The PDK used here is IHP SG13G2 with a modified .lib file: the timing, capacitance and power values were changed, while the .lef, .gds and wire RC files are unchanged. All results below are for the modified .lib, and differ from what the original PDK gives.

### config.mk
export PLATFORM = ihp-sg13g2
export DESIGN_NAME = mul8x8_seq_sched
export DESIGN_NICKNAME = d
export VERILOG_FILES = /design/src/rtl/mul8x8_seq_sched.sv
export SDC_FILE = /design/constraint.sdc
export NUM_CORES = 1
export LEC_CHECK = 0
export ABC_AREA = 1
export BUFFER_PORTS_ARGS = -buffer_cell sg13g2_buf_2
export CORE_MARGIN = 25
export CORE_UTILIZATION = 38
export CTS_CLUSTER_DIAMETER = 50
export DETAILED_ROUTE_END_ITERATION = 16
export LIB_FILES = /design/modified/sg13g2_stdcell_typ_1p20V_25C.lib
export SLEW_MARGIN = 15
export SYNTH_ARGS = -nofsm -noshare
export SYNTH_HDL_FRONTEND = slang
export SYNTH_SLANG_ARGS = --single-unit
### constraint.sdc
create_clock -name clk -period 2.75 [get_ports clk]
set_input_delay 0.1375 -clock clk [delete_from_list [all_inputs] [get_ports clk]]
set_output_delay 0.1375 -clock clk [all_outputs]
set_load 0.02 [all_outputs]
### src/rtl/mul8x8_seq_sched.sv
// Sequential 8x8 unsigned multiplier that time-shares one 4x4 core over the LL, HL, LH, HH nibble quadrants.
// Optional macro APPROX_LL_EN: the LL step uses the OR-approximate n1_4x4 core instead of exact_4x4.

module exact_4x4 (
  input  logic [3:0] x,
  input  logic [3:0] w,
  output logic [7:0] p
);
  assign p = {4'b0, x} * {4'b0, w};
endmodule

// Columns 0..3 are ORed without carries; columns 4..6 are summed exactly.
module n1_4x4 (
  input  logic [3:0] x,
  input  logic [3:0] w,
  output logic [7:0] p
);
  logic [3:0] lo;
  logic [1:0] c4, c5;
  logic       c6;
  logic [7:0] hi;

  assign lo[0] = x[0] & w[0];
  assign lo[1] = (x[0] & w[1]) | (x[1] & w[0]);
  assign lo[2] = (x[0] & w[2]) | (x[1] & w[1]) | (x[2] & w[0]);
  assign lo[3] = (x[0] & w[3]) | (x[1] & w[2]) | (x[2] & w[1]) | (x[3] & w[0]);
  assign c4    = 2'(x[1] & w[3]) + 2'(x[2] & w[2]) + 2'(x[3] & w[1]);
  assign c5    = 2'(x[2] & w[3]) + 2'(x[3] & w[2]);
  assign c6    = x[3] & w[3];
  assign hi    = {2'b0, c4, 4'b0} + {1'b0, c5, 5'b0} + {1'b0, c6, 6'b0};
  assign p     = hi | {4'b0, lo};
endmodule

module mul8x8_seq_sched #(
  parameter bit SKIP_ZERO = 1'b0
) (
  input  logic        clk,
  input  logic        rst,
  input  logic        in_valid,
  output logic        in_ready,
  input  logic [7:0]  a,
  input  logic [7:0]  b,
  output logic        out_valid,
  input  logic        out_ready,
  output logic [15:0] y,
  output logic        busy
);
  typedef enum logic [2:0] {
    IDLE = 3'd0, S_LL = 3'd1, S_HL = 3'd2, S_LH = 3'd3, S_HH = 3'd4, DONE = 3'd5
  } state_t;

  state_t      state_q, state_d;
  logic [7:0]  a_q, b_q;
  logic [15:0] acc_q, acc_d, y_q, term;
  logic        accept, load_y;
  logic [3:0]  core_x, core_w, shift;
  logic [7:0]  core_p, exact_p;

  // Bit k set when quadrant k (LL, HL, LH, HH) has to run for this operand pair.
  function automatic logic [3:0] run_mask(input logic [7:0] av, input logic [7:0] bv);
    if (!SKIP_ZERO) return 4'b1111;
    return {(|av[7:4]) & (|bv[7:4]), (|av[3:0]) & (|bv[7:4]),
            (|av[7:4]) & (|bv[3:0]), (|av[3:0]) & (|bv[3:0])};
  endfunction

  // First quadrant with index >= from that has to run; DONE when none is left.
  function automatic state_t next_step(input logic [3:0] run, input logic [2:0] from);
    if      (from == 3'd0 && run[0]) return S_LL;
    else if (from <= 3'd1 && run[1]) return S_HL;
    else if (from <= 3'd2 && run[2]) return S_LH;
    else if (from <= 3'd3 && run[3]) return S_HH;
    return DONE;
  endfunction

  // NOTE: every signal written here gets a default first, so no latch is inferred.
  always_comb begin
    core_x = a_q[3:0];
    core_w = b_q[3:0];
    shift  = 4'd0;
    case (state_q)
      S_HL: begin core_x = a_q[7:4]; shift = 4'd4; end
      S_LH: begin core_w = b_q[7:4]; shift = 4'd4; end
      S_HH: begin core_x = a_q[7:4]; core_w = b_q[7:4]; shift = 4'd8; end
      default: ;
    endcase
  end

  exact_4x4 u_core (.x(core_x), .w(core_w), .p(exact_p));

`ifdef APPROX_LL_EN
  logic [7:0] approx_p;
  n1_4x4 u_core_ll (.x(a_q[3:0]), .w(b_q[3:0]), .p(approx_p));
  assign core_p = (state_q == S_LL) ? approx_p : exact_p;
`else
  assign core_p = exact_p;
`endif

  assign term = {8'b0, core_p} << shift;

  always_comb begin
    state_d  = state_q;
    acc_d    = acc_q;
    in_ready = 1'b0;
    accept   = 1'b0;
    case (state_q)
      IDLE: begin
        in_ready = 1'b1;
        accept   = in_valid;
      end
      S_LL, S_HL, S_LH, S_HH: begin
        acc_d   = acc_q + term;
        state_d = next_step(run_mask(a_q, b_q), state_q);
      end
      DONE: begin
        in_ready = out_ready;
        accept   = in_valid & out_ready;
        if (out_ready) state_d = IDLE;
      end
      default: state_d = IDLE;
    endcase
    if (accept) begin
      acc_d   = '0;
      state_d = next_step(run_mask(a, b), 3'd0);
    end
  end

  // y is refreshed only when a fresh result enters DONE (from a step, or an all-skipped accept).
  assign load_y = (state_d == DONE) && ((state_q != DONE) || accept);

  // NOTE: registers use non-blocking assignments so every flop samples pre-edge values.
  always_ff @(posedge clk or posedge rst) begin
    if (rst) begin
      state_q <= IDLE;
      a_q     <= '0;
      b_q     <= '0;
      acc_q   <= '0;
      y_q     <= '0;
    end else begin
      state_q <= state_d;
      acc_q   <= acc_d;
      if (accept) begin
        a_q <= a;
        b_q <= b;
      end
      if (load_y) y_q <= acc_d;
    end
  end

  assign out_valid = (state_q == DONE);
  assign busy      = (state_q != IDLE);
  assign y         = y_q;
endmodule

### ihp-sg13g2_excerpts/config.mk
# Excerpt of ihp-sg13g2/config.mk
# The design's config.mk overrides what is set with ?=.
export DONT_USE_CELLS += \
sg13g2_lgcp_1 \
sg13g2_sighold \
sg13g2_slgcp_1 \
sg13g2_dfrbp_2
export IO_PLACER_V ?= Metal2
export IO_PLACER_H ?= Metal3
export MIN_ROUTING_LAYER    ?= Metal2
export MAX_ROUTING_LAYER    ?= Metal5
### ihp-sg13g2_excerpts/tech.lef
# Excerpt of ihp-sg13g2/lef/sg13g2_tech.lef
LAYER Metal2
  TYPE ROUTING ;
  DIRECTION VERTICAL ;
  PITCH 0.48 ;
  WIDTH 0.20 ;
END Metal2
LAYER Metal3
  TYPE ROUTING ;
  DIRECTION HORIZONTAL ;
  PITCH 0.42 ;
  WIDTH 0.20 ;
END Metal3
LAYER Metal4
  TYPE ROUTING ;
  DIRECTION VERTICAL ;
  PITCH 0.48 ;
  WIDTH 0.20 ;
END Metal4
LAYER Metal5
  TYPE ROUTING ;
  DIRECTION HORIZONTAL ;
  PITCH 0.42 ;
  WIDTH 0.20 ;
END Metal5
# Excerpt of ihp-sg13g2/lef/sg13g2_stdcell.lef
SITE CoreSite
  CLASS CORE ;
  SIZE 0.48 BY 3.78 ;
END CoreSite
### ihp-sg13g2_excerpts/setRC.tcl
# Excerpt of ihp-sg13g2/setRC.tcl
# kohm/um and pF/um, for estimates until the routed wires are extracted.
set_layer_rc -layer Metal2 -resistance 2.53519E-03 -capacitance 1.69121E-04
set_layer_rc -layer Metal3 -resistance 1.54329E-03 -capacitance 1.82832E-04
set_layer_rc -layer Metal4 -resistance 6.31424E-04 -capacitance 1.66454E-04
set_layer_rc -layer Metal5 -resistance 6.84051E-04 -capacitance 8.57431E-05
set_wire_rc -signal -resistance 2.07259E-03 -capacitance 1.73072E-04
set_wire_rc -clock -resistance 2.48603E-03 -capacitance 1.44812E-04
### ihp-sg13g2_excerpts/modified/cells.lib
/* modified .lib (not the original values) */
/* An excerpt, not the whole library; the values are the modified ones that the flow read. Cells:
   for some kinds of gate, the type with the most total area after synthesis of the first run. Some
   cells of the worst setup path after layout of the first run are included. Delay tables are given
   for some arcs of that path, cut to the rows and columns near its slews and loads. The other
   tables are samples, cut to their first index points. Everything else is left out. */
/* /design/modified/sg13g2_stdcell_typ_1p20V_25C.lib (modified) */
library (sg13g2_stdcell_typ_1p20V_25C) {
  delay_model : table_lookup;
  capacitive_load_unit (1,pf);
  leakage_power_unit : "1pW";
  time_unit : "1ns";
  voltage_unit : "1V";
  nom_voltage : 1.2;
  power_lut_template (POWER_7x7ds1) {
    variable_1 : input_transition_time;
    variable_2 : total_output_net_capacitance;
  }
  lu_table_template (TIMING_DELAY_7x7ds1) {
    variable_1 : input_net_transition;
    variable_2 : total_output_net_capacitance;
  }
  power_lut_template (passive_POWER_7x1ds1) {
    variable_1 : input_transition_time;
  }
  cell (sg13g2_a21o_1) {
    area : 12.7008;
    cell_leakage_power : 196.287;
    pin (X) {
      direction : "output";
      function : "((A1*A2)+B1)";
      max_capacitance : 0.3;
      timing () {
        related_pin : "A1";
        timing_sense : positive_unate;
        timing_type : combinational;
        cell_rise (TIMING_DELAY_7x7ds1) {
          index_1 ("0.0186, 0.0966");
          index_2 ("0.001, 0.0234, 0.039");
          values ( \
            "0.130845, 0.245365, 0.316666", \
            "0.188962, 0.303684, 0.374951" \
          );
        }
      }
    }
    pin (A1) {
      direction : "input";
      capacitance : 0.00277193;
    }
    pin (A2) {
      direction : "input";
      capacitance : 0.00286349;
    }
    pin (B1) {
      direction : "input";
      capacitance : 0.00268426;
    }
  }
  cell (sg13g2_and2_1) {
    area : 9.072;
    cell_leakage_power : 100.455;
    pin (X) {
      direction : "output";
      function : "(A*B)";
      max_capacitance : 0.3;
      timing () {
        related_pin : "A";
        timing_sense : positive_unate;
        timing_type : combinational;
        cell_rise (TIMING_DELAY_7x7ds1) {
          index_1 ("0.0186, 0.0966");
          index_2 ("0.001, 0.0234, 0.039");
          values ( \
            "0.0629826, 0.128328, 0.169846", \
            "0.0935628, 0.159833, 0.201278" \
          );
        }
      }
    }
    pin (A) {
      direction : "input";
      capacitance : 0.00241543;
    }
    pin (B) {
      direction : "input";
      capacitance : 0.00240931;
    }
  }
  cell (sg13g2_buf_1) {
    area : 7.2576;
    pin (X) {
      direction : "output";
      function : "A";
      max_capacitance : 0.3;
      timing () {
        related_pin : "A";
        timing_sense : positive_unate;
        timing_type : combinational;
        cell_rise (TIMING_DELAY_7x7ds1) {
          index_1 ("0.0186, 0.0966");
          index_2 ("0.001, 0.0234");
          values ( \
            "0.0740543, 0.171819", \
            "0.123632, 0.22235" \
          );
        }
      }
    }
    pin (A) {
      direction : "input";
      capacitance : 0.00334982;
    }
  }
  cell (sg13g2_buf_8) {
    area : 23.5872;
    cell_leakage_power : 768.886;
    pin (X) {
      direction : "output";
      function : "A";
      max_capacitance : 2.4;
    }
    pin (A) {
      direction : "input";
      capacitance : 0.0126774;
    }
  }
  cell (sg13g2_dfrbpq_1) {
    area : 48.9888;
    cell_leakage_power : 479.885;
    pin (Q) {
      direction : "output";
      function : "IQ";
      max_capacitance : 0.3;
    }
    pin (CLK) {
      direction : "input";
      capacitance : 0.00301895;
      internal_power () {
        rise_power (passive_POWER_7x1ds1) {
          index_1 ("0.0186, 0.0966, 0.174");
          values ( \
            "0.0125934, 0.012153, 0.0121831" \
          );
        }
      }
    }
    pin (D) {
      direction : "input";
      capacitance : 0.00154739;
    }
    pin (RESET_B) {
      direction : "input";
      capacitance : 0.00554446;
    }
    ff (IQ,IQN) {
      clear : "RESET_B'";
      clocked_on : "CLK";
      next_state : "D";
    }
  }
  cell (sg13g2_dfrbpq_2) {
    area : 50.8032;
    pin (Q) {
      direction : "output";
      function : "IQ";
      max_capacitance : 0.6;
      timing () {
        related_pin : "CLK";
        timing_sense : non_unate;
        timing_type : rising_edge;
        cell_rise (TIMING_DELAY_7x7ds1) {
          index_1 ("0.0186, 0.0966");
          index_2 ("0.001, 0.0468");
          values ( \
            "0.207674, 0.296664", \
            "0.254235, 0.343213" \
          );
        }
      }
    }
    pin (CLK) {
      direction : "input";
      capacitance : 0.00302918;
    }
    pin (D) {
      direction : "input";
      capacitance : 0.00155138;
    }
    pin (RESET_B) {
      direction : "input";
      capacitance : 0.00559248;
    }
    ff (IQ,IQN) {
      clear : "RESET_B'";
      clocked_on : "CLK";
      next_state : "D";
    }
  }
  cell (sg13g2_inv_1) {
    area : 5.4432;
    cell_leakage_power : 72.4537;
    pin (Y) {
      direction : "output";
      function : "!(A)";
      max_capacitance : 0.3;
      timing () {
        related_pin : "A";
        timing_sense : negative_unate;
        timing_type : combinational;
        cell_rise (TIMING_DELAY_7x7ds1) {
          index_1 ("0.0186, 0.0966, 0.174");
          index_2 ("0.001, 0.0234, 0.039");
          values ( \
            "0.020976, 0.0865948, 0.1307", \
            "0.0406301, 0.129927, 0.175789", \
            "0.0504485, 0.164251, 0.215462" \
          );
        }
      }
      internal_power () {
        related_pin : "A";
        rise_power (POWER_7x7ds1) {
          index_1 ("0.0186, 0.0966");
          index_2 ("0.001, 0.0234, 0.039");
          values ( \
            "0.00176131, 0.00226493, 0.00225801", \
            "0.00176079, 0.00198459, 0.00207351" \
          );
        }
      }
    }
    pin (A) {
      direction : "input";
      capacitance : 0.0031542;
    }
  }
  cell (sg13g2_mux2_1) {
    area : 18.144;
    cell_leakage_power : 192.144;
    pin (X) {
      direction : "output";
      function : "(!S*A0)+(S*A1)";
      max_capacitance : 0.3;
      timing () {
        related_pin : "A0";
        timing_sense : positive_unate;
        timing_type : combinational;
        cell_rise (TIMING_DELAY_7x7ds1) {
          index_1 ("0.0186, 0.0966");
          index_2 ("0.001, 0.0234");
          values ( \
            "0.0987584, 0.187037", \
            "0.143152, 0.231846" \
          );
        }
      }
    }
    pin (A0) {
      direction : "input";
      capacitance : 0.00330885;
    }
    pin (A1) {
      direction : "input";
      capacitance : 0.00343269;
    }
    pin (S) {
      direction : "input";
      capacitance : 0.00600987;
    }
  }
  cell (sg13g2_nand2_1) {
    area : 7.2576;
    cell_leakage_power : 62.5591;
    pin (Y) {
      direction : "output";
      function : "!(A*B)";
      max_capacitance : 0.3;
      internal_power () {
        related_pin : "B";
        rise_power (POWER_7x7ds1) {
          index_1 ("0.0186, 0.0966, 0.174");
          index_2 ("0.001, 0.0234");
          values ( \
            "0.00197569, 0.00212513", \
            "0.00182118, 0.00198725", \
            "0.00193902, 0.00192479" \
          );
        }
      }
    }
    pin (A) {
      direction : "input";
      capacitance : 0.00308795;
    }
    pin (B) {
      direction : "input";
      capacitance : 0.00318659;
    }
  }
  cell (sg13g2_nand2_2) {
    area : 10.8864;
    pin (Y) {
      direction : "output";
      function : "!(A*B)";
      max_capacitance : 0.6;
      timing () {
        related_pin : "B";
        timing_sense : negative_unate;
        timing_type : combinational;
        cell_fall (TIMING_DELAY_7x7ds1) {
          index_1 ("0.0186, 0.0966");
          index_2 ("0.001, 0.0468");
          values ( \
            "0.029515, 0.117203", \
            "0.0504728, 0.149735" \
          );
        }
      }
    }
    pin (A) {
      direction : "input";
      capacitance : 0.00598303;
    }
    pin (B) {
      direction : "input";
      capacitance : 0.00611305;
    }
  }
  cell (sg13g2_nand4_1) {
    area : 10.8864;
    pin (Y) {
      direction : "output";
      function : "!(A*B*C*D)";
      max_capacitance : 0.3;
      timing () {
        related_pin : "A";
        timing_sense : negative_unate;
        timing_type : combinational;
        cell_fall (TIMING_DELAY_7x7ds1) {
          index_1 ("0.0186, 0.0966");
          index_2 ("0.001, 0.0234");
          values ( \
            "0.0502851, 0.207865", \
            "0.0732897, 0.237161" \
          );
        }
      }
    }
    pin (A) {
      direction : "input";
      capacitance : 0.003072;
    }
    pin (B) {
      direction : "input";
      capacitance : 0.00322106;
    }
    pin (C) {
      direction : "input";
      capacitance : 0.0032411;
    }
    pin (D) {
      direction : "input";
      capacitance : 0.00320929;
    }
  }
  cell (sg13g2_nor2_1) {
    area : 7.2576;
    cell_leakage_power : 94.5328;
    pin (Y) {
      direction : "output";
      function : "!(A+B)";
      max_capacitance : 0.3;
    }
    pin (A) {
      direction : "input";
      capacitance : 0.0035576;
    }
    pin (B) {
      direction : "input";
      capacitance : 0.0034153;
    }
  }
  cell (sg13g2_nor2_2) {
    area : 10.8864;
    pin (Y) {
      direction : "output";
      function : "!(A+B)";
      max_capacitance : 0.3;
      timing () {
        related_pin : "B";
        timing_sense : negative_unate;
        timing_type : combinational;
        cell_rise (TIMING_DELAY_7x7ds1) {
          index_1 ("0.0966, 0.174, 0.3294");
          index_2 ("0.001, 0.0234");
          values ( \
            "0.0742823, 0.191868", \
            "0.0894902, 0.232723", \
            "0.110581, 0.295196" \
          );
        }
      }
    }
    pin (A) {
      direction : "input";
      capacitance : 0.00678988;
    }
    pin (B) {
      direction : "input";
      capacitance : 0.00655705;
    }
  }
  cell (sg13g2_o21ai_1) {
    area : 9.072;
    cell_leakage_power : 101.312;
    pin (Y) {
      direction : "output";
      function : "!((A1+A2)*B1)";
      max_capacitance : 0.3;
      timing () {
        related_pin : "A1";
        timing_sense : negative_unate;
        timing_type : combinational;
        cell_rise (TIMING_DELAY_7x7ds1) {
          index_1 ("0.0186, 0.0966");
          index_2 ("0.001, 0.0234, 0.039");
          values ( \
            "0.107615, 0.360039, 0.532884", \
            "0.153511, 0.412212, 0.585512" \
          );
        }
      }
    }
    pin (A1) {
      direction : "input";
      capacitance : 0.00482132;
    }
    pin (A2) {
      direction : "input";
      capacitance : 0.00477706;
    }
    pin (B1) {
      direction : "input";
      capacitance : 0.00458977;
    }
  }
  cell (sg13g2_or2_1) {
    area : 9.072;
    cell_leakage_power : 101.108;
    pin (X) {
      direction : "output";
      function : "(A+B)";
      max_capacitance : 0.3;
      timing () {
        related_pin : "A";
        timing_sense : positive_unate;
        timing_type : combinational;
        cell_rise (TIMING_DELAY_7x7ds1) {
          index_1 ("0.0186, 0.0966");
          index_2 ("0.001, 0.0234, 0.039");
          values ( \
            "0.0603124, 0.130905, 0.177378", \
            "0.100078, 0.17123, 0.21776" \
          );
        }
      }
    }
    pin (A) {
      direction : "input";
      capacitance : 0.00330813;
    }
    pin (B) {
      direction : "input";
      capacitance : 0.00307814;
    }
  }
  cell (sg13g2_xor2_1) {
    area : 14.5152;
    cell_leakage_power : 120.131;
    pin (X) {
      direction : "output";
      function : "(A^B)";
      max_capacitance : 0.3;
      timing () {
        related_pin : "A";
        timing_sense : non_unate;
        timing_type : combinational;
        cell_rise (TIMING_DELAY_7x7ds1) {
          index_1 ("0.0186, 0.0966, 0.174");
          index_2 ("0.001, 0.0234, 0.039");
          values ( \
            "0.0751695, 0.244054, 0.359722", \
            "0.111795, 0.286422, 0.402467", \
            "0.134208, 0.322086, 0.439103" \
          );
        }
      }
    }
    pin (A) {
      direction : "input";
      capacitance : 0.00603253;
    }
    pin (B) {
      direction : "input";
      capacitance : 0.00539239;
    }
  }
}
The following results are with the modified .lib, not the original.
# Cells and area after synthesis of the first run, for the excerpt's cell types
# lib_cell count total_area_um2
set synth_cell_usage {}
lappend synth_cell_usage {dfrbpq_1 51 2498.4}
lappend synth_cell_usage {nand2_1 148 1074.1}
lappend synth_cell_usage {inv_1 62 337.5}
lappend synth_cell_usage {mux2_1 18 326.6}
lappend synth_cell_usage {o21ai_1 36 326.6}
lappend synth_cell_usage {nand2_2 19 206.8}
lappend synth_cell_usage {nand4_1 13 141.5}
lappend synth_cell_usage {a21o_1 11 139.7}
lappend synth_cell_usage {xor2_1 5 72.6}
lappend synth_cell_usage {buf_8 3 70.8}
lappend synth_cell_usage {and2_1 5 45.4}
lappend synth_cell_usage {buf_1 5 36.3}
lappend synth_cell_usage {or2_1 2 18.1}
lappend synth_cell_usage {nor2_1 2 14.5}
lappend synth_cell_usage {{other types (13)} 109 1055.9}
lappend synth_cell_usage {{all cells} 489 6364.9}

# Worst setup path after layout of the first run, arc by arc
# With extracted wires. A load is pins plus wire; the timer also models wire resistance, so a delay can differ from the table's value at that load.
dict set report layout_launch {
  path_type {register to register}
  launch_clock_arrival_ns 0.3968
}
# lib_cell pins edges wire_delay_in_ns in_slew_ns load_pF arc_delay_ns
set layout_path_arcs {}
lappend layout_path_arcs {dfrbpq_2 {CLK to Q} {rise to rise} 0.0000 0.0769 0.0268 0.2922}
lappend layout_path_arcs {buf_1 {A to X} {rise to rise} 0.0004 0.0816 0.0076 0.1433}
lappend layout_path_arcs {nand3_1 {C to Y} {rise to fall} 0.0000 0.0621 0.0212 0.1724}
lappend layout_path_arcs {nand2_2 {A to Y} {fall to rise} 0.0003 0.1700 0.0404 0.1273}
lappend layout_path_arcs {nand2_2 {A to Y} {rise to fall} 0.0003 0.1092 0.0067 0.0582}
lappend layout_path_arcs {nand2_2 {B to Y} {fall to rise} 0.0001 0.0414 0.0344 0.0732}
lappend layout_path_arcs {nand2_2 {B to Y} {rise to fall} 0.0007 0.0775 0.0327 0.1118}
lappend layout_path_arcs {nor2_2 {B to Y} {fall to rise} 0.0002 0.0979 0.0166 0.1568}
lappend layout_path_arcs {nand3_1 {C to Y} {rise to fall} 0.0002 0.1352 0.0169 0.1714}
lappend layout_path_arcs {nand3_1 {A to Y} {fall to rise} 0.0001 0.1434 0.0164 0.1080}
lappend layout_path_arcs {nand2_2 {A to Y} {rise to fall} 0.0001 0.0881 0.0098 0.0608}
lappend layout_path_arcs {nand2b_1 {B to Y} {fall to rise} 0.0001 0.0450 0.0082 0.0505}
lappend layout_path_arcs {{(+11 left out)} - - - - - -}
lappend layout_path_arcs {nand2_1 {A to Y} {rise to fall} 0.0000 0.0444 0.0038 0.0440}
lappend layout_path_arcs {inv_1 {A to Y} {fall to rise} 0.0000 0.0329 0.0039 0.0337}
lappend layout_path_arcs {nand3_1 {C to Y} {rise to fall} 0.0000 0.0267 0.0074 0.0869}
lappend layout_path_arcs {nand2_2 {A to Y} {fall to rise} 0.0001 0.0766 0.0140 0.0510}
lappend layout_path_arcs {nand2_2 {A to Y} {rise to fall} 0.0001 0.0413 0.0080 0.0441}
lappend layout_path_arcs {nand2_2 {A to Y} {fall to rise} 0.0001 0.0350 0.0071 0.0298}
lappend layout_path_arcs {nand2_1 {A to Y} {rise to fall} 0.0000 0.0257 0.0066 0.0493}
lappend layout_path_arcs {nand2_2 {A to Y} {fall to rise} 0.0000 0.0496 0.0076 0.0341}
lappend layout_path_arcs {nand2_1 {A to Y} {rise to fall} 0.0001 0.0342 0.0064 0.0511}
lappend layout_path_arcs {nand2b_2 {B to Y} {fall to rise} 0.0000 0.0434 0.0087 0.0339}
lappend layout_path_arcs {nand4_1 {A to Y} {rise to fall} 0.0001 0.0316 0.0065 0.0933}
lappend layout_path_arcs {nand2_1 {A to Y} {fall to rise} 0.0001 0.0981 0.0033 0.0463}
dict set report layout_path_end {
  arrival_ns 3.4427
  t_required_ns 3.0220
  slack_ns -0.4207
}

The following results are with the modified .lib, not the original.
==> results of run 1 <==
==> state kept, by name, indices dropped and copies added (netlist names) <==
| register | flops |
|---|---|
| state_q | 3 |
| b_q | 8 |
| a_q | 8 |
| acc_q | 16 |
| y | 16 |
==> worst max-delay path, delay by kind of cell, from the launching register on <==
| kind | cells | cell delay [ns] |
|---|---|---|
| AO/OA/AOI/OAI | 1 | 0.26 |
| buffers and inverters | 3 | 0.22 |
| AND/OR/NAND/NOR | 30 | 2.25 |
| flip-flops | 1 | 0.29 |
==> cells in the mapped netlist (6+ instances only) <==
library cell	n	area share
nand2_1	148	0.17
nand3_1	64	0.091
inv_1	62	0.053
dfrbpq_1	51	0.39
o21ai_1	36	0.051
nand2_2	19	0.032
mux2_1	18	0.051
nand2b_1	18	0.026
nand4_1	13	0.022
a21o_1	11	0.022
inv_2	6	0.0068
==> final cells by class <==
class	count	area (sq um)
multi-input cells	354	3460
inverters	71	437
fillers	994	8050
repair buffers	158	1430
clock buffers	9	131
clock inverters	5	27.2
flip-flops and latches	51	2500
==> metrics by stage <==
stage	cell area, sq um	hold WS, ns	utilization	std cells	worst slack, ns
after global routing	7990	0.0145	0.498	648	-0.729
final	7990	0.0628	0.498	648	-0.421
after CTS	7900	0.00432	0.493	650	-0.359
after floorplan	6370	0.293	-	489	-0.141
after detailed placement	7110	0.331	0.443	590	-0.474
after global placement	7110	0.331	0.443	590	-0.375
==> per-layer routing <==
metal   vias up  track usage  share of wire
Metal3       68       0.0823           0.41
Metal5        -            0         0.0045
Metal4        6            0          0.033
Metal2     1549        0.149           0.56
Metal1     1922            -              -
==> worst max-delay path by stage <==
stage | endpoint | start | cells past startpoint
2_1_floorplan | y[12]$_DFFE_PP0P_ | state_q[1]$_DFF_PP0_ | 34
3_3_place_gp | y[15]$_DFFE_PP0P_ | state_q[2]$_DFF_PP0_ | 41
3_5_place_dp | y[15]$_DFFE_PP0P_ | state_q[2]$_DFF_PP0_ | 41
4_1_cts | y[15]$_DFFE_PP0P_ | state_q[2]$_DFF_PP0_ | 36
5_1_grt | y[14]$_DFFE_PP0P_ | state_q[2]$_DFF_PP0_ | 36
6_report | y[15]$_DFFE_PP0P_ | state_q[2]$_DFF_PP0_ | 34
==> cells in the final DEF, fill, tap and decap left out, drive strengths merged <==
cell type,count
nand2b,23
nand4,13
nand3,64
a21o,11
nor2b,1
inv,76
a22oi,1
xnor2,3
dlygate4sd3,17
dfrbpq,51
a21oi,1
nand2,167
xor2,5
or2,3
and2,5
nor2,2
mux2,18
o21ai,36
buf,150
nand3b,1
==> kinds of logic (layout without fill, tap and decap cells) <==
family	after synthesis	after routing	synth area share
and+or+nand+nor	279	279	0.369
xor gates and xnor gates	8	8	0.0182
muxes	18	18	0.0513
DFF	51	51	0.393
AOI/OAI and AO/OA	49	49	0.0764
buffers and inverters	84	243	0.0924
==> timing repair <==
item,4_1_cts,5_1_grt
hold buffers,16,1
resized for setup,42,33
setup endpoints to repair,25,51
endpoints found under the hold margin,17,1
setup buffers,33,17
pin swaps,24,28
==> metrics.md, run 1 <==
| Metric | Value |
|---|---|
| Status | complete, but fails checks |
| Failing checks | setup timing |
| Setup Crit Path Kind | reg2reg |
| Seq/Total Area, Yosys | 0.393 |
| CP Data Required Time | 3.02 ns |
| Clock latency on the worst-skew pair | 0.41 ns |
| Initial DRC count | 166 |
| Final period util | 1.15 |
| Final Max Slew Viols | 0 |
| Area Growth Syn to Fin | 25.6% |
| Crit path capture type | register |
| CTS tree | built |
| Max stage delay cell, worst path | dfrbpq_2 |
| #FFs+latches synth | 51 |
| # setup viols final | 24 |
| Pre-antenna DRT Iters | 4 |
| Setup ws final | -0.421 ns |
| Clk slew on worst S/H paths | 0.09 ns |
| Hold path startpoint | in_valid |
| Post-synth cell types | 27 |
| Port Buffers | 38 |
| Largest net degree at the start of global routing | 9 |
| Routed wl Metal3 | 5160 um |
| Worst reg2reg setup slack | -0.42 ns |
| YS warnings | 1 |
| Max_slew headroom | 0.849 |
| Fraction of layout instances using a drive strength above 1 | 0.248 |
| Worst Skew | 0.0131 ns |
| H-Tree Level Count | 3 |
| Vias | 3545 |
| First-pass GRT wire length | 20800 um |
| Worst Path Max Fanout | 5 |
| Nets | 665 |
| Total GRT Usage | 0.0558 |
| CP startpoint kind | register |
| Clock Sinks | 51 |
| Final wirelength | 12700 um |
| Routed WL per cell | 19.6 um |
| GRT overflow | 0 |
| Tapcells | 0 |
| Most frequent CP cell | nand2_2 |
| Post-layout min period | 3.17 ns |
| Initial Util | 0.397 |
| Number of global-route vias before repair | 3546 |
| Die Ht | 179 um |
| Synthesized Nets | 509 |
| Clock Tree Root | buf_4 |
| Setup TNS | -7.00 ns |
| Die area | 0.0322 sq mm |
| Reg-to-Reg End | y[15]$_DFFE_PP0P_ |
| Mean area per synthesized cell | 13.0 sq um |
| WL Metal2 | 7040 um |
| Highest Clock Rate | 315 MHz |
| Clock tree buffer depth | 2 |
| Antenna-violating nets left | 0 |
| Reported max-cap violation count | 0 |
| Rows | 33 |
| Slowest Stage Delay on Critical Path | 0.29 ns |
| Worst hold endpoint | acc_q[14]$_DFF_PP0_ |
| Core area | 0.0160 sq mm |
| Hold Vio Cnt, Final | 0 |
| Routability cong. | 0.443 |
| Synth Flop Type | dfrbpq_1 |
| Pins over their fanout limit | 0 |
| Crit path DAT | 3.44 ns |
| # diodes | 0 |
| Initial antenna violation count | 0 |
| Die width | 179 um |
| Via density | 5.47 |
| Hold path depth | 4 |
| FF-to-FF Start | state_q[2]$_DFF_PP0_ |
| Remaining DRCs | 0 |
| DR WL Metal4 | 413 um |
| Worst Tran Pin Value | 0.378 ns |
| R2R depth | 34 |
| Worst hold path type | in2reg |
| RSZ-0062 raised after global routing | true |
| Detailed Place HPWL | 9670 um |
| Top Ports | 39 |
| Area of the mapped netlist | 0.00636 sq mm |
| Total CTS buffers | 9 |
| Synth Instances | 489 |
Power of run 1 is not shown: default switching activity piles up to over one toggle a cycle in this logic, so the estimate is an artifact.
==> run 2, diff against run 1 <==
- CORE_MARGIN: 25 -> not set
- CTS_BUF_LIST: not set -> sg13g2_buf_4 sg13g2_buf_8
The following results are with the modified .lib, not the original.
==> run 2 against run 1 <==
The flow still finishes with violations (setup timing). Via count rose by 3.6%. Sequential share of layout area barely moved. Non-clock buffer count rose by 8. Die area fell by 16%. Fmax fell by 1.4%. Register-to-register slack got worse by 0.05 ns. Worst setup slack got worse by 0.046 ns. First-iteration DRC count rose by 58%. Global-route usage rose by 1.2 points. Clock skew rose by 0.0031 ns. Hold slack improved by 0.089 ns. Core utilization fell by 0.24 points.
==> metrics.md, run 2 (synthesized netlist as in run 1, its figures left out) <==
| Metric | Value |
|---|---|
| Worst Skew | 0.0162 ns |
| CP Data Required Time | 3.00 ns |
| Area Growth Syn to Fin | 25.5% |
| Remaining DRCs | 0 |
| Core area | 0.0161 sq mm |
| Die Ht | 164 um |
| Detailed Place HPWL | 9360 um |
| DR WL Metal4 | 914 um |
| Setup ws final | -0.467 ns |
| Routability cong. | 0.463 |
| WL Metal2 | 7000 um |
| Top Ports | 39 |
| Reported max-cap violation count | 0 |
| Setup Crit Path Kind | reg2reg |
| Nets | 673 |
| Fraction of layout instances using a drive strength above 1 | 0.223 |
| Crit path DAT | 3.47 ns |
| Clock tree buffer depth | 2 |
| First-pass GRT wire length | 21200 um |
| Tapcells | 0 |
| Commonest non-fill, non-tap cell in the layout | nand2_1 |
| Crit path capture type | register |
| Clock Sinks | 51 |
| Status | complete, but fails checks |
| Port Buffers | 38 |
| Clock Tree Root | buf_4 |
| Antenna-violating nets left | 0 |
| Setup TNS | -8.60 ns |
| Total GRT Usage | 0.0674 |
| Clk slew on worst S/H paths | 0.08 ns |
| Fill count | 976 |
| Number of global-route vias before repair | 3648 |
| Max_slew headroom | 0.847 |
| Hold Vio Cnt, Final | 0 |
| Final Max Slew Viols | 0 |
| CTS tree | built |
| Clock latency on the worst-skew pair | 0.42 ns |
| Vias | 3673 |
| Pins over their fanout limit | 0 |
| Worst Tran Pin Value | 0.383 ns |
| Worst Path Max Fanout | 4 |
| GRT overflow | 0 |
| Largest net degree at the start of global routing | 9 |
| Final wirelength | 13000 um |
| Die width | 164 um |
| Initial antenna violation count | 0 |
| Routed wl Metal3 | 5060 um |
| Failing checks | setup timing |
| Highest Clock Rate | 311 MHz |
| Post-layout min period | 3.22 ns |
| RSZ-0062 raised after global routing | true |
| Pre-antenna DRT Iters | 5 |
| Worst hold path type | in2async |
| # setup viols final | 23 |
| CP startpoint kind | register |
| H-Tree Level Count | 3 |
| # diodes | 0 |
| Commonest cells after routing, fill and taps aside | nand2_1, buf_1, inv_1, nand3_1, nand2_2 |
| Die area | 0.0270 sq mm |
| Via density | 5.58 |
| Routed WL per cell | 19.8 um |
| Initial DRC count | 262 |
| Total CTS buffers | 9 |
| Rows | 33 |
| Initial Util | 0.395 |
| Final period util | 1.17 |
[run 2: cell type report]
| type | count | area, sq um | area share |
|---|---|---|---|
| Clock buffer | 9 | 131 | 0.0164 |
| Clock inverter | 7 | 38.1 | 0.00477 |
| Inverter | 71 | 423 | 0.0529 |
| Multi-Input combinational cell | 354 | 3430 | 0.429 |
| Sequential cell | 51 | 2500 | 0.314 |
| Timing Repair Buffer | 166 | 1460 | 0.183 |
[run 2: layer usage]
layer	global-route usage	vias to the layer above	part of all wire
Metal1	-	1939	-
Metal2	0.176	1590	0.54
Metal3	0.0973	135	0.39
Metal4	0.00575	9	0.070
Metal5	0	-	0.0048
[run 2: worst paths after layout]
path | end | cells after the start | slack (ns) | startpoint
min reg2reg | y[13]$_DFFE_PP0P_ | 2 | 0.36 | y[13]$_DFFE_PP0P_
max | state_q[0]$_DFF_PP0_ | 25 | -0.47 | state_q[1]$_DFF_PP0_
max reg2reg | state_q[0]$_DFF_PP0_ | 25 | -0.47 | state_q[1]$_DFF_PP0_
min | acc_q[0]$_DFF_PP0_ | 2 | 0.15 | rst
min in group clk | a_q[6]$_DFFE_PP0P_ | 3 | 0.22 | in_valid
max in group asynchronous | a_q[6]$_DFFE_PP0P_ | 4 | 1.74 | rst
[run 2: repair_timing]
item                                   4_1_cts  5_1_grt
setup endpoints to repair                   24       31
endpoints found under the hold margin       18        0
setup buffers                               47        7
pin swaps                                   22       18
hold buffers                                17        0
resized for setup                           28       33
[run 2: through the flow]
stage               std cells  setup slack (ns)  cell area, sq um  hold slack, ns   util
finish                    658            -0.467              7990           0.151  0.496
CTS                       658            -0.323              7890           0.134  0.490
detailed placement        579            -0.503              7020           0.334  0.436
global placement          579            -0.312              7020           0.332  0.436
floorplan                 489            -0.141              6370           0.293      -
global route              658            -0.801              7990           0.131  0.496
[run 2: critical path, cell delays in order (launching register included)]
cell and delay, ns:
dfrbpq_2 0.29, inv_4 0.04, nand2_2 0.05, nand3_1 0.07
buf_1 0.14, buf_1 0.13, buf_1 0.12, buf_1 0.11
buf_1 0.11, buf_1 0.11, buf_1 0.12, buf_2 0.13
buf_2 0.11, buf_2 0.12, buf_2 0.12, buf_2 0.12
buf_2 0.12, buf_2 0.11, buf_2 0.12, buf_2 0.12
buf_2 0.11, buf_1 0.11, buf_1 0.13, buf_1 0.13
buf_1 0.14, nand3_1 0.08
Power of run 2 is left out for the same reason.
==> run 3, diff against run 2 <==
- clock period: 2.75 -> 2.9 ns (I/O delays scaled with it)
The following results are with the modified .lib, not the original.
==> run 3 against run 2 <==
The flow still finishes with violations (setup timing). Clock skew shrank 0.0044 ns. Die area is the same. Largest cell class unchanged. Via count shrank 6.2%. First-iteration DRC count shrank 25%. Fmax shrank 2.4%. Worst setup slack gained 0.071 ns. Core utilization shrank 1.5 points. Final cell count shrank 4.1%. Global-route usage shrank 0.55 points. Hold slack gained 0.023 ns.
==> metrics.md, run 3 (synthesized netlist as in run 1, its figures left out) <==
| Metric | Value |
|---|---|
| Status | complete, but fails checks |
| Failing checks | setup timing |
| RSZ-0062 raised after global routing | true |
| Final period util | 1.14 |
| Clk slew on worst S/H paths | 0.08 ns |
| Clock latency on the worst-skew pair | 0.40 ns |
| Initial antenna violation count | 0 |
| Port Buffers | 38 |
| # diodes | 0 |
| Initial Util | 0.395 |
| Fraction of layout instances using a drive strength above 1 | 0.203 |
| Setup Crit Path Kind | reg2reg |
| Worst Path Max Fanout | 5 |
| Worst hold path type | in2async |
| Largest net degree at the start of global routing | 9 |
| Initial DRC count | 196 |
| Via density | 5.46 |
| Routability cong. | 0.470 |
| Number of global-route vias before repair | 3489 |
| Worst Tran Pin Value | 0.356 ns |
| Worst Skew | 0.0118 ns |
| Layout Cells excl Fill | 631 |
| First-pass GRT wire length | 19700 um |
| CTS tree | built |
| Commonest cells after routing, fill and taps aside | nand2_1, buf_1, nand3_1, inv_1, nand2_2 |
| Core area | 0.0161 sq mm |
| Crit path DAT | 3.55 ns |
| Routed WL per cell | 18.9 um |
| Top Ports | 39 |
| Crit path capture type | register |
| Tapcells | 0 |
| Die width | 164 um |
| Final wirelength | 11900 um |
| Remaining DRCs | 0 |
| Detailed Place HPWL | 9280 um |
| Max_slew headroom | 0.858 |
| CP Data Required Time | 3.16 ns |
| Reported max-cap violation count | 0 |
| Commonest non-fill, non-tap cell in the layout | nand2_1 |
| Total CTS buffers | 9 |
| FF-to-FF Start | state_q[2]$_DFF_PP0_ |
| Die area | 0.0270 sq mm |
| Post-layout min period | 3.30 ns |
| Setup ws final | -0.396 ns |
| Nets | 648 |
| Fill count | 1010 |
| Clock tree buffer depth | 2 |
| # setup viols final | 22 |
| Multi-input logic area | 0.00340 sq mm |
| Setup crit start | state_q[2]$_DFF_PP0_ |
| Most frequent CP cell | nand2_2 |
| Clock Sinks | 51 |
| CP startpoint kind | register |
| GRT overflow | 0 |
| H-Tree Level Count | 3 |
| Highest Clock Rate | 303 MHz |
| Die Ht | 164 um |
| Max stage delay cell, worst path | dfrbpq_2 |
| Pins over their fanout limit | 0 |
| Pre-antenna DRT Iters | 4 |
| Hold Vio Cnt, Final | 0 |
| Rows | 33 |
| Antenna-violating nets left | 0 |
| Slowest Stage Delay on Critical Path | 0.30 ns |
| DP Cell Count | 582 |
| Hold WS | 0.174 ns |
| Total GRT Usage | 0.0619 |
| Area Growth Syn to Fin | 21.7% |
| Clock Tree Root | buf_4 |
| R2R depth | 35 |
| Vias | 3444 |
| Final Max Slew Viols | 0 |
| FF/Latch Area | 0.00250 sq mm |
| Reg-to-Reg End | acc_q[13]$_DFF_PP0_ |
| Worst reg2reg setup slack | -0.40 ns |
-- run 3: cell types whose count changed in the layout (fill, tap and decap cells not counted), sizes merged --
cell and change:
inv -2, buf -25
-- run 3: worst max-delay path by stage --
stage | depth (start not counted) | to | slack [ns]
finish | 35 | acc_q[13]$_DFF_PP0_ | -0.40
floorplan | 41 | y[12]$_DFFE_PP0P_ | 0.007
detailed placement | 33 | acc_q[12]$_DFF_PP0_ | -0.33
global placement | 33 | acc_q[12]$_DFF_PP0_ | -0.19
CTS | 34 | y[14]$_DFFE_PP0P_ | -0.27
global route | 34 | y[14]$_DFFE_PP0P_ | -0.65
-- run 3: layout make-up --
class / count / share of cell area
Clock inverter: 5 / 0.00351
Multi-Input combinational cell: 354 / 0.439
Sequential cell: 51 / 0.323
Clock buffer: 9 / 0.0169
Inverter: 71 / 0.0551
Timing Repair Buffer: 141 / 0.162
-- run 3: critical path, delay by kind of cell, from the launching register on --
kind                      cells  cell delay [ns]
and+or+nand+nor              22             1.49
buffers and inverters         8             0.65
xor gates and xnor gates      3             0.54
DFF                           1             0.30
AOI/OAI and AO/OA             2             0.15
-- run 3: what timing repair did --
item                       4_1_cts  5_1_grt
cloned                           0        0
setup buffers                    9       11
hold buffers                    17        0
resized for setup               12       31
hold endpoints to repair        17        0
pin swaps                       10       20
setup endpoints to repair       22       26
-- run 3: routing by layer --
layer	track usage	wire length [um]	vias to the layer above
Metal5	0	0	-
Metal4	0.000676	405	0
Metal3	0.0940	4890	85
Metal2	0.160	6640	1477
Metal1	-	-	1882
-- run 3: metrics by stage --
stage | utilization | worst slack (ns) | cell area (sq um) | setup TNS (ns)
after floorplan | - | 0.00657 | 6370 | 0
after global placement | 0.437 | -0.186 | 7040 | -2.22
after detailed placement | 0.437 | -0.334 | 7040 | -4.76
after CTS | 0.470 | -0.268 | 7570 | -3.57
after global routing | 0.481 | -0.652 | 7740 | -12.09
final | 0.481 | -0.396 | 7740 | -6.18
Power of run 3 is left out for the same reason.
